===== src/rtl/affine_loop_ctrl.sv =====
// Affine-schedule loop-nest controller driving one unified-buffer port (wen/ren + ctrl_vars).
// Optional stall input is compiled in when LOOP_CTRL_STALL_EN is defined.
module affine_loop_ctrl #(
    parameter int NDIM = 3,
    parameter int IW   = 16,
    parameter int TW   = 32
) (
    input  logic                    i_clk,
    input  logic                    i_rst,
    input  logic                    i_flush,
    input  logic [NDIM-1:0][IW-1:0] i_cfg_extent,
    input  logic [NDIM-1:0][TW-1:0] i_cfg_stride,
    input  logic [TW-1:0]           i_cfg_offset,
`ifdef LOOP_CTRL_STALL_EN
    input  logic                    i_stall,
`endif
    output logic                    o_valid,
    output logic [NDIM-1:0][IW-1:0] o_ctrl_vars,
    output logic                    o_done
);

    typedef enum logic [1:0] {
        S_IDLE = 2'd0,
        S_RUN  = 2'd1,
        S_DONE = 2'd2
    } state_t;

    state_t                  r_state;
    state_t                  w_state_nxt;
    logic [TW-1:0]           r_cnt;
    logic [TW-1:0]           r_next_t;
    logic [NDIM-1:0][IW-1:0] r_idx;
    logic [NDIM-1:0][IW-1:0] w_idx_adv;
    logic [TW-1:0]           w_next_t;
    logic                    w_last;
    logic                    w_zero_ext;
    logic                    w_stall;
    logic                    w_valid;
    logic                    w_done;
    logic                    w_carry;

`ifdef LOOP_CTRL_STALL_EN
    assign w_stall = i_stall;
`else
    assign w_stall = 1'b0;
`endif

    // Last-point and empty-nest detection from the current indices and extents.
    always_comb begin
        w_last     = 1'b1;
        w_zero_ext = 1'b0;
        for (int d = 0; d < NDIM; d++) begin
            w_last     = w_last & (r_idx[d] == (i_cfg_extent[d] - IW'(1)));
            w_zero_ext = w_zero_ext | (i_cfg_extent[d] == IW'(0));
        end
    end

    // Odometer advance: innermost dimension steps, wrapping dimensions carry outward.
    always_comb begin
        w_idx_adv = r_idx;
        w_carry   = 1'b1;
        for (int d = NDIM - 1; d >= 0; d--) begin
            if (!w_carry) begin
                w_idx_adv[d] = r_idx[d];
            end else if (r_idx[d] == (i_cfg_extent[d] - IW'(1))) begin
                w_idx_adv[d] = IW'(0);
            end else begin
                w_idx_adv[d] = r_idx[d] + IW'(1);
                w_carry      = 1'b0;
            end
        end
    end

    // Schedule time of the advanced point, modulo 2^TW.
    always_comb begin
        w_next_t = i_cfg_offset;
        for (int d = 0; d < NDIM; d++) begin
            w_next_t = w_next_t + (i_cfg_stride[d] * TW'(w_idx_adv[d]));
        end
    end

    // State register.
    always_ff @(posedge i_clk or posedge i_rst) begin
        if (i_rst) begin
            r_state <= S_IDLE;
        end else begin
            r_state <= w_state_nxt;
        end
    end

    // Next-state logic; flush restarts from any state.
    always_comb begin
        w_state_nxt = r_state;
        if (i_flush) begin
            w_state_nxt = w_zero_ext ? S_DONE : S_RUN;
        end else begin
            case (r_state)
                S_IDLE:  w_state_nxt = S_IDLE;
                S_RUN:   w_state_nxt = (w_valid && w_last) ? S_DONE : S_RUN;
                S_DONE:  w_state_nxt = S_DONE;
                default: w_state_nxt = S_IDLE;
            endcase
        end
    end

    // Output decode from registered state, counter and target time.
    always_comb begin
        w_valid = 1'b0;
        w_done  = 1'b0;
        case (r_state)
            S_RUN: begin
                w_valid = (r_cnt == r_next_t) && !w_stall;
                w_done  = 1'b0;
            end
            S_DONE: begin
                w_valid = 1'b0;
                w_done  = 1'b1;
            end
            default: begin
                w_valid = 1'b0;
                w_done  = 1'b0;
            end
        endcase
    end

    // Counter, indices and target time; the final point keeps its indices for DONE.
    always_ff @(posedge i_clk or posedge i_rst) begin
        if (i_rst) begin
            r_cnt    <= '0;
            r_next_t <= '0;
            r_idx    <= '0;
        end else if (i_flush) begin
            r_cnt    <= '0;
            r_next_t <= i_cfg_offset;
            r_idx    <= '0;
        end else if ((r_state == S_RUN) && !w_stall) begin
            r_cnt <= r_cnt + TW'(1);
            if (w_valid && !w_last) begin
                r_idx    <= w_idx_adv;
                r_next_t <= w_next_t;
            end else begin
                r_idx    <= r_idx;
                r_next_t <= r_next_t;
            end
        end else begin
            r_cnt    <= r_cnt;
            r_next_t <= r_next_t;
            r_idx    <= r_idx;
        end
    end

    assign o_valid     = w_valid;
    assign o_done      = w_done;
    assign o_ctrl_vars = r_idx;

endmodule


===== config.mk =====
export PLATFORM = ihp-sg13g2
export DESIGN_NAME = affine_loop_ctrl
export DESIGN_NICKNAME = d
export VERILOG_FILES = /design/src/rtl/affine_loop_ctrl.sv
export SDC_FILE = /design/constraint.sdc
export NUM_CORES = 2
export LEC_CHECK = 0
export ABC_AREA = 1
export BUFFER_PORTS_ARGS = -buffer_cell sg13g2_buf_2
export CAP_MARGIN = 20
export CORE_ASPECT_RATIO = 1.4
export CORE_MARGIN = 20
export CORE_UTILIZATION = 50
export CTS_CLUSTER_DIAMETER = 200
export DETAILED_ROUTE_END_ITERATION = 8
export GPL_TIMING_DRIVEN = 0
export PLACE_DENSITY = 0.66
export SYNTH_ARGS = -nofsm -noshare
export SYNTH_HDL_FRONTEND = slang
export SYNTH_SLANG_ARGS = --single-unit

===== constraint.sdc =====
create_clock -name i_clk -period 10 [get_ports i_clk]
set_input_delay 0.5 -clock i_clk [delete_from_list [all_inputs] [get_ports i_clk]]
set_output_delay 0.5 -clock i_clk [all_outputs]
set_load 0.005 [all_outputs]

===== ihp-sg13g2_excerpts/config.mk =====
# Some lines of ihp-sg13g2/config.mk
# The design's config.mk overrides what is set with ?=.
export DONT_USE_CELLS += \
sg13g2_lgcp_1 \
sg13g2_sighold \
sg13g2_slgcp_1 \
sg13g2_dfrbp_2
export IO_PLACER_V ?= Metal2
export IO_PLACER_H ?= Metal3
export MIN_ROUTING_LAYER    ?= Metal2
export MAX_ROUTING_LAYER    ?= Metal5

===== ihp-sg13g2_excerpts/tech.lef =====
# Some lines of ihp-sg13g2/lef/sg13g2_tech.lef
LAYER Metal1
  TYPE ROUTING ;
  DIRECTION HORIZONTAL ;
  PITCH 0.42 ;
  WIDTH 0.16 ;
END Metal1
LAYER Metal2
  TYPE ROUTING ;
  DIRECTION VERTICAL ;
  PITCH 0.48 ;
  WIDTH 0.20 ;
END Metal2
LAYER Metal3
  TYPE ROUTING ;
  DIRECTION HORIZONTAL ;
  PITCH 0.42 ;
  WIDTH 0.20 ;
END Metal3
LAYER Metal4
  TYPE ROUTING ;
  DIRECTION VERTICAL ;
  PITCH 0.48 ;
  WIDTH 0.20 ;
END Metal4
LAYER Metal5
  TYPE ROUTING ;
  DIRECTION HORIZONTAL ;
  PITCH 0.42 ;
  WIDTH 0.20 ;
END Metal5
# Some lines of ihp-sg13g2/lef/sg13g2_stdcell.lef
SITE CoreSite
  CLASS CORE ;
  SIZE 0.48 BY 3.78 ;
END CoreSite

===== ihp-sg13g2_excerpts/setRC.tcl =====
# Some lines of ihp-sg13g2/setRC.tcl
# kohm/um and pF/um, for estimates until the routed wires are extracted.
set_layer_rc -layer Metal2 -resistance 2.53519E-03 -capacitance 1.69121E-04
set_layer_rc -layer Metal3 -resistance 1.54329E-03 -capacitance 1.82832E-04
set_layer_rc -layer Metal4 -resistance 6.31424E-04 -capacitance 1.66454E-04
set_layer_rc -layer Metal5 -resistance 6.84051E-04 -capacitance 8.57431E-05
set_wire_rc -signal -resistance 2.07259E-03 -capacitance 1.73072E-04
set_wire_rc -clock -resistance 2.48603E-03 -capacitance 1.44812E-04

===== ihp-sg13g2_excerpts/cells.lib =====
/* Excerpt of the cell library that the flow read, with its values unchanged. It holds, for a
   selection of cell families, the type with the most total area after synthesis. It also covers
   part of the worst setup path after layout. Delay tables are given for some arcs of that path.
   Further tables are examples, with their first few index points only. Other cells, attributes and
   tables are omitted. */
/* ihp-sg13g2/lib/sg13g2_stdcell_typ_1p20V_25C.lib */
library (sg13g2_stdcell_typ_1p20V_25C) {
  delay_model : table_lookup;
  capacitive_load_unit (1,pf);
  leakage_power_unit : "1pW";
  time_unit : "1ns";
  voltage_unit : "1V";
  input_threshold_pct_fall : 50;
  input_threshold_pct_rise : 50;
  nom_temperature : 25;
  nom_voltage : 1.2;
  output_threshold_pct_fall : 50;
  output_threshold_pct_rise : 50;
  slew_lower_threshold_pct_fall : 20;
  slew_lower_threshold_pct_rise : 20;
  slew_upper_threshold_pct_fall : 80;
  slew_upper_threshold_pct_rise : 80;
  operating_conditions (sg13g2_stdcell_typ_1p20V_25C) {
    process : 1;
    temperature : 25;
    voltage : 1.2;
  }
  power_lut_template (POWER_7x7ds1) {
    variable_1 : input_transition_time;
    variable_2 : total_output_net_capacitance;
  }
  lu_table_template (TIMING_DELAY_7x7ds1) {
    variable_1 : input_net_transition;
    variable_2 : total_output_net_capacitance;
  }
  cell (sg13g2_buf_2) {
    area : 9.072;
    pin (X) {
      direction : "output";
      function : "A";
      timing () {
        related_pin : "A";
        timing_sense : positive_unate;
        timing_type : combinational;
        cell_fall (TIMING_DELAY_7x7ds1) {
          index_1 ("0.0186, 0.0966, 0.174, 0.3294, 0.6408, 1.263, 2.5074");
          index_2 ("0.001, 0.0468, 0.078, 0.1296, 0.216, 0.36, 0.6");
          values ( \
            "0.0610477, 0.122568, 0.157706, 0.215185, 0.311077, 0.470558, 0.736255", \
            "0.0973287, 0.160149, 0.195372, 0.252816, 0.348678, 0.508213, 0.773823", \
            "0.121182, 0.185907, 0.221283, 0.278717, 0.374545, 0.533945, 0.799671", \
            "0.154834, 0.224317, 0.259635, 0.317004, 0.4127, 0.572011, 0.837483", \
            "0.200369, 0.278554, 0.314848, 0.371552, 0.466412, 0.625818, 0.890958", \
            "0.25536, 0.348347, 0.386094, 0.442896, 0.537948, 0.696205, 0.961124", \
            "0.323575, 0.436744, 0.478766, 0.539276, 0.635419, 0.794093, 1.05872" \
          );
        }
      }
    }
    pin (A) {
      direction : "input";
      capacitance : 0.00261926;
      rise_capacitance : 0.002663;
      fall_capacitance : 0.00257552;
    }
  }
  cell (sg13g2_dfrbpq_1) {
    area : 48.9888;
    cell_leakage_power : 510.516;
    pin (Q) {
      direction : "output";
      function : "IQ";
    }
    pin (CLK) {
      direction : "input";
      capacitance : 0.00276968;
      rise_capacitance : 0.00296935;
      fall_capacitance : 0.00253673;
    }
    pin (D) {
      direction : "input";
      capacitance : 0.00141962;
      rise_capacitance : 0.00140953;
      fall_capacitance : 0.00142972;
    }
    pin (RESET_B) {
      direction : "input";
      capacitance : 0.00508666;
      rise_capacitance : 0.00509659;
      fall_capacitance : 0.00507838;
    }
    ff (IQ,IQN) {
      clear : "RESET_B'";
      clocked_on : "CLK";
      next_state : "D";
    }
  }
  cell (sg13g2_nand2_1) {
    area : 7.2576;
    cell_leakage_power : 81.2456;
    pin (Y) {
      direction : "output";
      function : "!(A*B)";
    }
    pin (A) {
      direction : "input";
      capacitance : 0.00288593;
      rise_capacitance : 0.00292764;
      fall_capacitance : 0.00284422;
    }
    pin (B) {
      direction : "input";
      capacitance : 0.00297812;
      rise_capacitance : 0.00309603;
      fall_capacitance : 0.0028602;
    }
  }
  cell (sg13g2_nand4_1) {
    area : 10.8864;
    pin (Y) {
      direction : "output";
      function : "!(A*B*C*D)";
      timing () {
        related_pin : "A";
        timing_sense : negative_unate;
        timing_type : combinational;
        cell_fall (TIMING_DELAY_7x7ds1) {
          index_1 ("0.0186, 0.0966, 0.174, 0.3294, 0.6408, 1.263, 2.5074");
          index_2 ("0.001, 0.0234, 0.039, 0.0648, 0.108, 0.18, 0.3");
          values ( \
            "0.0571422, 0.23621, 0.358715, 0.560983, 0.899797, 1.46363, 2.40448", \
            "0.0832838, 0.269501, 0.392465, 0.595222, 0.934148, 1.49842, 2.43911", \
            "0.101703, 0.302745, 0.426483, 0.629321, 0.968394, 1.53301, 2.47339", \
            "0.128065, 0.362824, 0.492718, 0.69756, 1.03638, 1.60097, 2.54196", \
            "0.166688, 0.458366, 0.607765, 0.829731, 1.17673, 1.74079, 2.68016", \
            "0.222943, 0.598115, 0.783269, 1.04512, 1.43144, 2.02012, 2.9652", \
            "0.306275, 0.798252, 1.03454, 1.36326, 1.83016, 2.50546, 3.51282" \
          );
        }
      }
    }
    pin (A) {
      direction : "input";
      capacitance : 0.00287103;
      rise_capacitance : 0.00290247;
      fall_capacitance : 0.00283958;
    }
    pin (B) {
      direction : "input";
      capacitance : 0.00301034;
      rise_capacitance : 0.00310698;
      fall_capacitance : 0.00291369;
    }
    pin (C) {
      direction : "input";
      capacitance : 0.00302907;
      rise_capacitance : 0.00313842;
      fall_capacitance : 0.00291972;
    }
    pin (D) {
      direction : "input";
      capacitance : 0.00299934;
      rise_capacitance : 0.00312127;
      fall_capacitance : 0.00287742;
    }
  }
  cell (sg13g2_nor2_1) {
    area : 7.2576;
    cell_leakage_power : 82.9235;
    pin (Y) {
      direction : "output";
      function : "!(A+B)";
    }
    pin (A) {
      direction : "input";
      capacitance : 0.00304068;
      rise_capacitance : 0.00301218;
      fall_capacitance : 0.00306918;
    }
    pin (B) {
      direction : "input";
      capacitance : 0.00291906;
      rise_capacitance : 0.00299277;
      fall_capacitance : 0.00284534;
    }
  }
  cell (sg13g2_nor2_2) {
    area : 10.8864;
    pin (Y) {
      direction : "output";
      function : "!(A+B)";
      timing () {
        related_pin : "B";
        timing_sense : negative_unate;
        timing_type : combinational;
        cell_rise (TIMING_DELAY_7x7ds1) {
          index_1 ("0.0186, 0.0966, 0.174, 0.3294, 0.6408, 1.263, 2.5074");
          index_2 ("0.001, 0.0234, 0.039, 0.0648, 0.108, 0.18, 0.3");
          values ( \
            "0.0310609, 0.0993172, 0.144975, 0.219761, 0.344584, 0.552478, 0.899323", \
            "0.0515849, 0.133242, 0.179925, 0.255235, 0.380412, 0.588677, 0.935714", \
            "0.062146, 0.161613, 0.212425, 0.289809, 0.415365, 0.623506, 0.970105", \
            "0.0767924, 0.204997, 0.266687, 0.354271, 0.486423, 0.696637, 1.04305", \
            "0.0960221, 0.26652, 0.346924, 0.456857, 0.612191, 0.839146, 1.19266", \
            "0.121341, 0.34647, 0.454533, 0.599503, 0.797765, 1.07213, 1.46405", \
            "0.153764, 0.45101, 0.594452, 0.790402, 1.05603, 1.41106, 1.90204" \
          );
        }
      }
    }
    pin (A) {
      direction : "input";
      capacitance : 0.00580332;
      rise_capacitance : 0.0057576;
      fall_capacitance : 0.00584904;
    }
    pin (B) {
      direction : "input";
      capacitance : 0.00560432;
      rise_capacitance : 0.00575112;
      fall_capacitance : 0.00545751;
    }
  }
  cell (sg13g2_xor2_1) {
    area : 14.5152;
    cell_leakage_power : 184.817;
    pin (X) {
      direction : "output";
      function : "(A^B)";
      internal_power () {
        related_pin : "B";
        rise_power (POWER_7x7ds1) {
          index_1 ("0.0186, 0.0966, 0.174");
          index_2 ("0.001, 0.0234, 0.039");
          values ( \
            "0.00742155, 0.00698425, 0.00675817", \
            "0.00669373, 0.00663575, 0.00648968", \
            "0.00653117, 0.00655329, 0.00644609" \
          );
        }
      }
    }
    pin (A) {
      direction : "input";
      capacitance : 0.00574527;
      rise_capacitance : 0.00581365;
      fall_capacitance : 0.00567688;
    }
    pin (B) {
      direction : "input";
      capacitance : 0.00513561;
      rise_capacitance : 0.00521677;
      fall_capacitance : 0.00505445;
    }
  }
}

## Use of the excerpt's cells after synthesis

Cells by type:

| library cell | count | area of all instances (um2) |
|---|---|---|
| xor2_1 | 1353 | 19639.1 |
| nor2_1 | 1255 | 9108.3 |
| nand2_1 | 1145 | 8310.0 |
| dfrbpq_1 | 114 | 5584.7 |
| buf_2 | 90 | 816.5 |
| nor2_2 | 43 | 468.1 |
| nand4_1 | 23 | 250.4 |
| other types (31) | 4603 | 45376.5 |
| all cells | 8626 | 89553.5 |

## Worst setup path after layout, arc by arc

Extracted parasitics: loads include the wires, and delays are computed at the effective capacitance, not at the whole load.

- Path kind: input port to flip-flop
- Arrival at the input port: 0.5000 ns

Arc by arc:

| library cell | pins | edges | wire delay to the input (ns) | slew at the input (ns) | fanout | load capacitance (pF) | arc delay (ns) | arrival at the output (ns) |
|---|---|---|---|---|---|---|---|---|
| buf_2 | A -> X | fall -> fall | 0.0000 | 0.0001 | 3 | 0.0214 | 0.0797 | 0.5797 |
| nor2_2 | A -> Y | fall -> rise | 0.0001 | 0.0441 | 4 | 0.0185 | 0.1009 | 0.6807 |
| nand4_1 | A -> Y | rise -> fall | 0.0002 | 0.0920 | 1 | 0.0056 | 0.1196 | 0.8005 |
| buf_4 | A -> X | fall -> fall | 0.0001 | 0.1042 | 4 | 0.0200 | 0.1156 | 0.9162 |
| nor3_2 | C -> Y | fall -> rise | 0.0003 | 0.0320 | 3 | 0.0125 | 0.1026 | 1.0191 |
| nand3_1 | A -> Y | rise -> fall | 0.0002 | 0.1109 | 1 | 0.0044 | 0.0956 | 1.1149 |
| buf_4 | A -> X | fall -> fall | 0.0000 | 0.0742 | 4 | 0.0200 | 0.1023 | 1.2173 |
| nor3_2 | C -> Y | fall -> rise | 0.0001 | 0.0309 | 1 | 0.0045 | 0.0657 | 1.2831 |
| nand3_1 | A -> Y | rise -> fall | 0.0000 | 0.0652 | 1 | 0.0051 | 0.0855 | 1.3687 |
| buf_4 | A -> X | fall -> fall | 0.0000 | 0.0715 | 4 | 0.0183 | 0.0999 | 1.4686 |
| nor2_2 | B -> Y | fall -> rise | 0.0001 | 0.0297 | 2 | 0.0086 | 0.0579 | 1.5266 |
| nand3_1 | A -> Y | rise -> fall | 0.0001 | 0.0532 | 2 | 0.0071 | 0.0937 | 1.6203 |
| [... 45 more ...] | - | - | - | - | - | - | - | - |
| nand2_2 | A -> Y | fall -> rise | 0.0002 | 0.1328 | 2 | 0.0105 | 0.0642 | 8.6377 |
| nand3_1 | A -> Y | rise -> fall | 0.0002 | 0.0502 | 2 | 0.0142 | 0.1374 | 8.7752 |
| nand2_2 | A -> Y | fall -> rise | 0.0002 | 0.1386 | 2 | 0.0077 | 0.0589 | 8.8343 |
| nand3_1 | A -> Y | rise -> fall | 0.0000 | 0.0465 | 2 | 0.0127 | 0.1260 | 8.9603 |
| nand2_2 | A -> Y | fall -> rise | 0.0002 | 0.1259 | 2 | 0.0106 | 0.0632 | 9.0237 |
| nand2_2 | A -> Y | rise -> fall | 0.0001 | 0.0494 | 1 | 0.0065 | 0.0491 | 9.0729 |
| nand2_2 | A -> Y | fall -> rise | 0.0001 | 0.0364 | 2 | 0.0076 | 0.0351 | 9.1080 |
| nand2_1 | A -> Y | rise -> fall | 0.0000 | 0.0334 | 1 | 0.0063 | 0.0576 | 9.1657 |
| nand2_2 | A -> Y | fall -> rise | 0.0000 | 0.0489 | 1 | 0.0037 | 0.0321 | 9.1979 |
| nand3_1 | A -> Y | rise -> fall | 0.0000 | 0.0253 | 1 | 0.0084 | 0.0918 | 9.2897 |
| nand2_2 | A -> Y | fall -> rise | 0.0001 | 0.1209 | 1 | 0.0197 | 0.0815 | 9.3713 |
| nand2_2 | A -> Y | rise -> fall | 0.0007 | 0.0668 | 1 | 0.0026 | 0.0446 | 9.4166 |

- Data arrival time: 9.4166 ns
- Data required time: 10.2144 ns
- Path slack: 0.7978 ns

==> results.sh <==
export IMPL_status="finished, violations left"
export IMPL_violations="max-fanout violations"
export IMPL_synth_compound_area_share_pct=13.1
export IMPL_core_um2=177000
export IMPL_dieHeight_um=541
export IMPL_yosysUniqueCellTypes=38
export IMPL_grt_pass1_vias=50300
export IMPL_routed_wl_mm=244
export IMPL_ff2ff_path_depth=74
export IMPL_setup_viol=0
export IMPL_clk_root_buffer_cell="buf_16"
export IMPL_worst_ep_required_time_ns=10.21
export IMPL_synth_area_per_cell_um2=10.4
export IMPL_ios=229
export IMPL_rsz0062_at_grt="false"
export IMPL_grt_start_max_net_pins=17
export IMPL_post_route_drc_count=0
export IMPL_cp_max_fo=8
export IMPL_place_gp_congestion=0.528
export IMPL_vias_per_cell=5.99
export IMPL_grt_pass1_wl_mm=355
export IMPL_synth_nets=8805
export IMPL_yosysSeqAreaShare_pct=6.24
export IMPL_holdWs_ns=0.304
export IMPL_regArea_um2=5580
export IMPL_synth_simple_gate_area_share_pct=35.1
export IMPL_p_leak_uw=5.47
export IMPL_drive_above_1_share_pct=6.99
export IMPL_grtUsageTotal_pct=14.3
export IMPL_mappedNetlistArea_um2=89600
export IMPL_dominantRegCellSynth="dfrbpq_1"
export IMPL_hpwl_mm=217
export IMPL_holdCritPathClass="flop to flop"
export IMPL_tightest_slew_ns=0.921
export IMPL_antenna_left=0
export IMPL_start_kind="input port"
export IMPL_synth_top_area_share_pct=21.9
export IMPL_placed_area_um2=92700
export IMPL_synth_xor_area_share_pct=35.0
export IMPL_wl_metal3_mm=101
export IMPL_period_share_pct=92.0
export IMPL_fin_ws_ns=0.798
export IMPL_die_w_um=398
export IMPL_grt_overflow=0
export IMPL_min_delay_path_depth=2
export IMPL_drv_fanout=1
export IMPL_dr_pass1_iters=5
export IMPL_nNetsFinal=9245
export IMPL_area_growth_syn_to_layout_pct=6.06
export IMPL_die_area_um2=215000
export IMPL_wl_per_cell_um=26.9
export IMPL_slew_viol_final=0
export IMPL_hold_viol=0
export IMPL_fin_tns_setup_ns=0
export IMPL_metal4_length_mm=19.5
export IMPL_start_util_pct=50.6
export IMPL_clock_sinks=114
export IMPL_synth_warnings=1
export IMPL_clk_pin_slew_ns=0.02
export IMPL_cts_buffers=49
export IMPL_cts_resized=0
export IMPL_place_ws_ns=0.558
export IMPL_postSynthCellCount=8626
export IMPL_cp_end_kind="flop"
export IMPL_clk_latency_ns=0.34
export IMPL_cp_slowest_cell="buf_1"
export IMPL_fin_worst_skew_ns=0.0554
export IMPL_port_buffer_count=166
export IMPL_tapCellCount=0
export IMPL_yosys_area_top_type="xor2_1"
export IMPL_cts_tree="built"
export IMPL_synthMuxAreaShare_pct=0
export IMPL_synthTopCellsByArea="xor2_1 22%, xnor2_1 13%, nor2_1 10%"
export IMPL_synth_comb_area_leader="simple AND/OR/NAND/NOR gates"
export IMPL_max_vdd_ir_drop_mv=5.17
export IMPL_nFillCells=11000
export IMPL_worstPathArrival_ns=9.42
export IMPL_critical_path_class="input port to flop"
export IMPL_drt_initial_drc_count=3524
export IMPL_power_density_nw_per_um2=22.4
export IMPL_relSlewSlack_pct=63.3
export IMPL_fin_area_um2=95000
export IMPL_htreeDepth=5
export IMPL_cts_setup_buffers=0
export IMPL_fmax_ghz=0.109
export IMPL_finalPower_uw=2130
export IMPL_placementRows=131
export IMPL_vias=54400
export IMPL_ys_seq_elements=114
export IMPL_wl_metal2_mm=122
export IMPL_multi_input_area_um2=74500
export IMPL_maxCapViolations=0
export IMPL_clk_path_buf_depth=3
export IMPL_fin_crit_ns=9.20
export IMPL_ctsHoldBuffers=0
export IMPL_antenna_found_initial=4
export IMPL_slowest_delay_ns=0.45
[registers in the layout, indices dropped and copies added, names as in the netlist]
register / count
r_next_t: 32
o_ctrl_vars: 48
r_state: 2
r_cnt: 32
[layout by cell type, fill, tap and decap left out]
master,count
a21o_1,241
a21oi_1,571
a21oi_2,12
a221oi_1,2
a22oi_1,91
and2_1,258
and2_2,1
and3_1,1
antennanp,1
buf_1,532
buf_16,59
buf_2,256
buf_4,45
buf_8,28
dfrbpq_1,114
inv_1,802
inv_16,1
inv_2,30
inv_4,6
inv_8,1
nand2_1,1145
nand2_2,126
nand2b_1,158
nand2b_2,9
nand3_1,434
nand3b_1,29
nand4_1,23
nor2_1,1255
nor2_2,43
nor2b_1,298
nor2b_2,2
nor3_1,38
nor3_2,12
nor4_1,21
o21ai_1,258
or2_1,12
or2_2,4
xnor2_1,807
xor2_1,1353
[cells by family after synthesis]
kind of cell              Yosys count
DFF                               114
buffers and inverters            1308
AOI/OAI and AO/OA                1175
and+or+nand+nor                  3869
xor gates and xnor gates         2160
[layout make-up]
class / instances / share of cell area, %
Antenna cell: 1 / 0.00573
Timing Repair Buffer: 389 / 3.29
Clock buffer: 49 / 2.34
Multi-Input combinational cell: 7204 / 78.5
Inverter: 826 / 4.87
Clock inverter: 14 / 0.0802
Buffer: 482 / 5.08
Sequential cell: 114 / 5.88
[critical path: cells and delay by family]
kind | cells | cell delay (ns)
xor gates and xnor gates | 14 | 2.44
buffers and inverters | 19 | 2.87
and+or+nand+nor | 36 | 3.57
[layer usage]
layer	part of all wire, %	track usage (%)	vias up
Metal5	0.33	0.0848	-
Metal4	8.0	1.24	76
Metal3	42	21.8	1995
Metal2	50	35.4	24700
Metal1	-	-	27600
[where the power goes]
group	total [uW]	switching, uW	internal (uW)
combinational	484	309	174
sequential	640	7.43	633
clock	1000	283	714
total	2130	599	1520
[stage by stage]
stage	util (%)	std cells
finish	53.7	9079
global route	53.7	9078
CTS	53.7	9078
detailed placement	52.4	9015
global placement	51.5	8792
floorplan	-	8626
[cell usage after synthesis (4+ instances only)]
library cell	number
xnor2_1	807
nand2_2	126
nand2b_2	9
inv_1	788
xor2_1	1353
nand3b_1	29
nand3_1	434
a21o_1	241
or2_2	4
a21oi_2	12
nor4_1	21
or2_1	12
and2_1	258
inv_2	30
dfrbpq_1	114
buf_4	45
a21oi_1	571
buf_2	90
nor3_1	38
buf_16	10
nand2_1	1145
nor2b_1	298
o21ai_1	258
a22oi_1	91
nand4_1	23
nand2b_1	158
buf_1	309
nor2_1	1255
inv_4	6
nor2_2	43
nor3_2	12
buf_8	28
[worst paths after layout]
check | end | slack, ns | startpoint
max | r_next_t[30] | 0.80 | i_cfg_extent[33]
min | r_cnt[25] | 0.30 | r_cnt[25]
max reg2reg | r_next_t[30] | 1.08 | o_ctrl_vars[33]
min reg2reg | r_cnt[25] | 0.30 | r_cnt[25]
max in group asynchronous | r_next_t[8] | 7.74 | i_rst
min in group asynchronous | o_ctrl_vars[16] | 0.95 | i_rst
No activity file was read; power rests on OpenSTA's default activity.
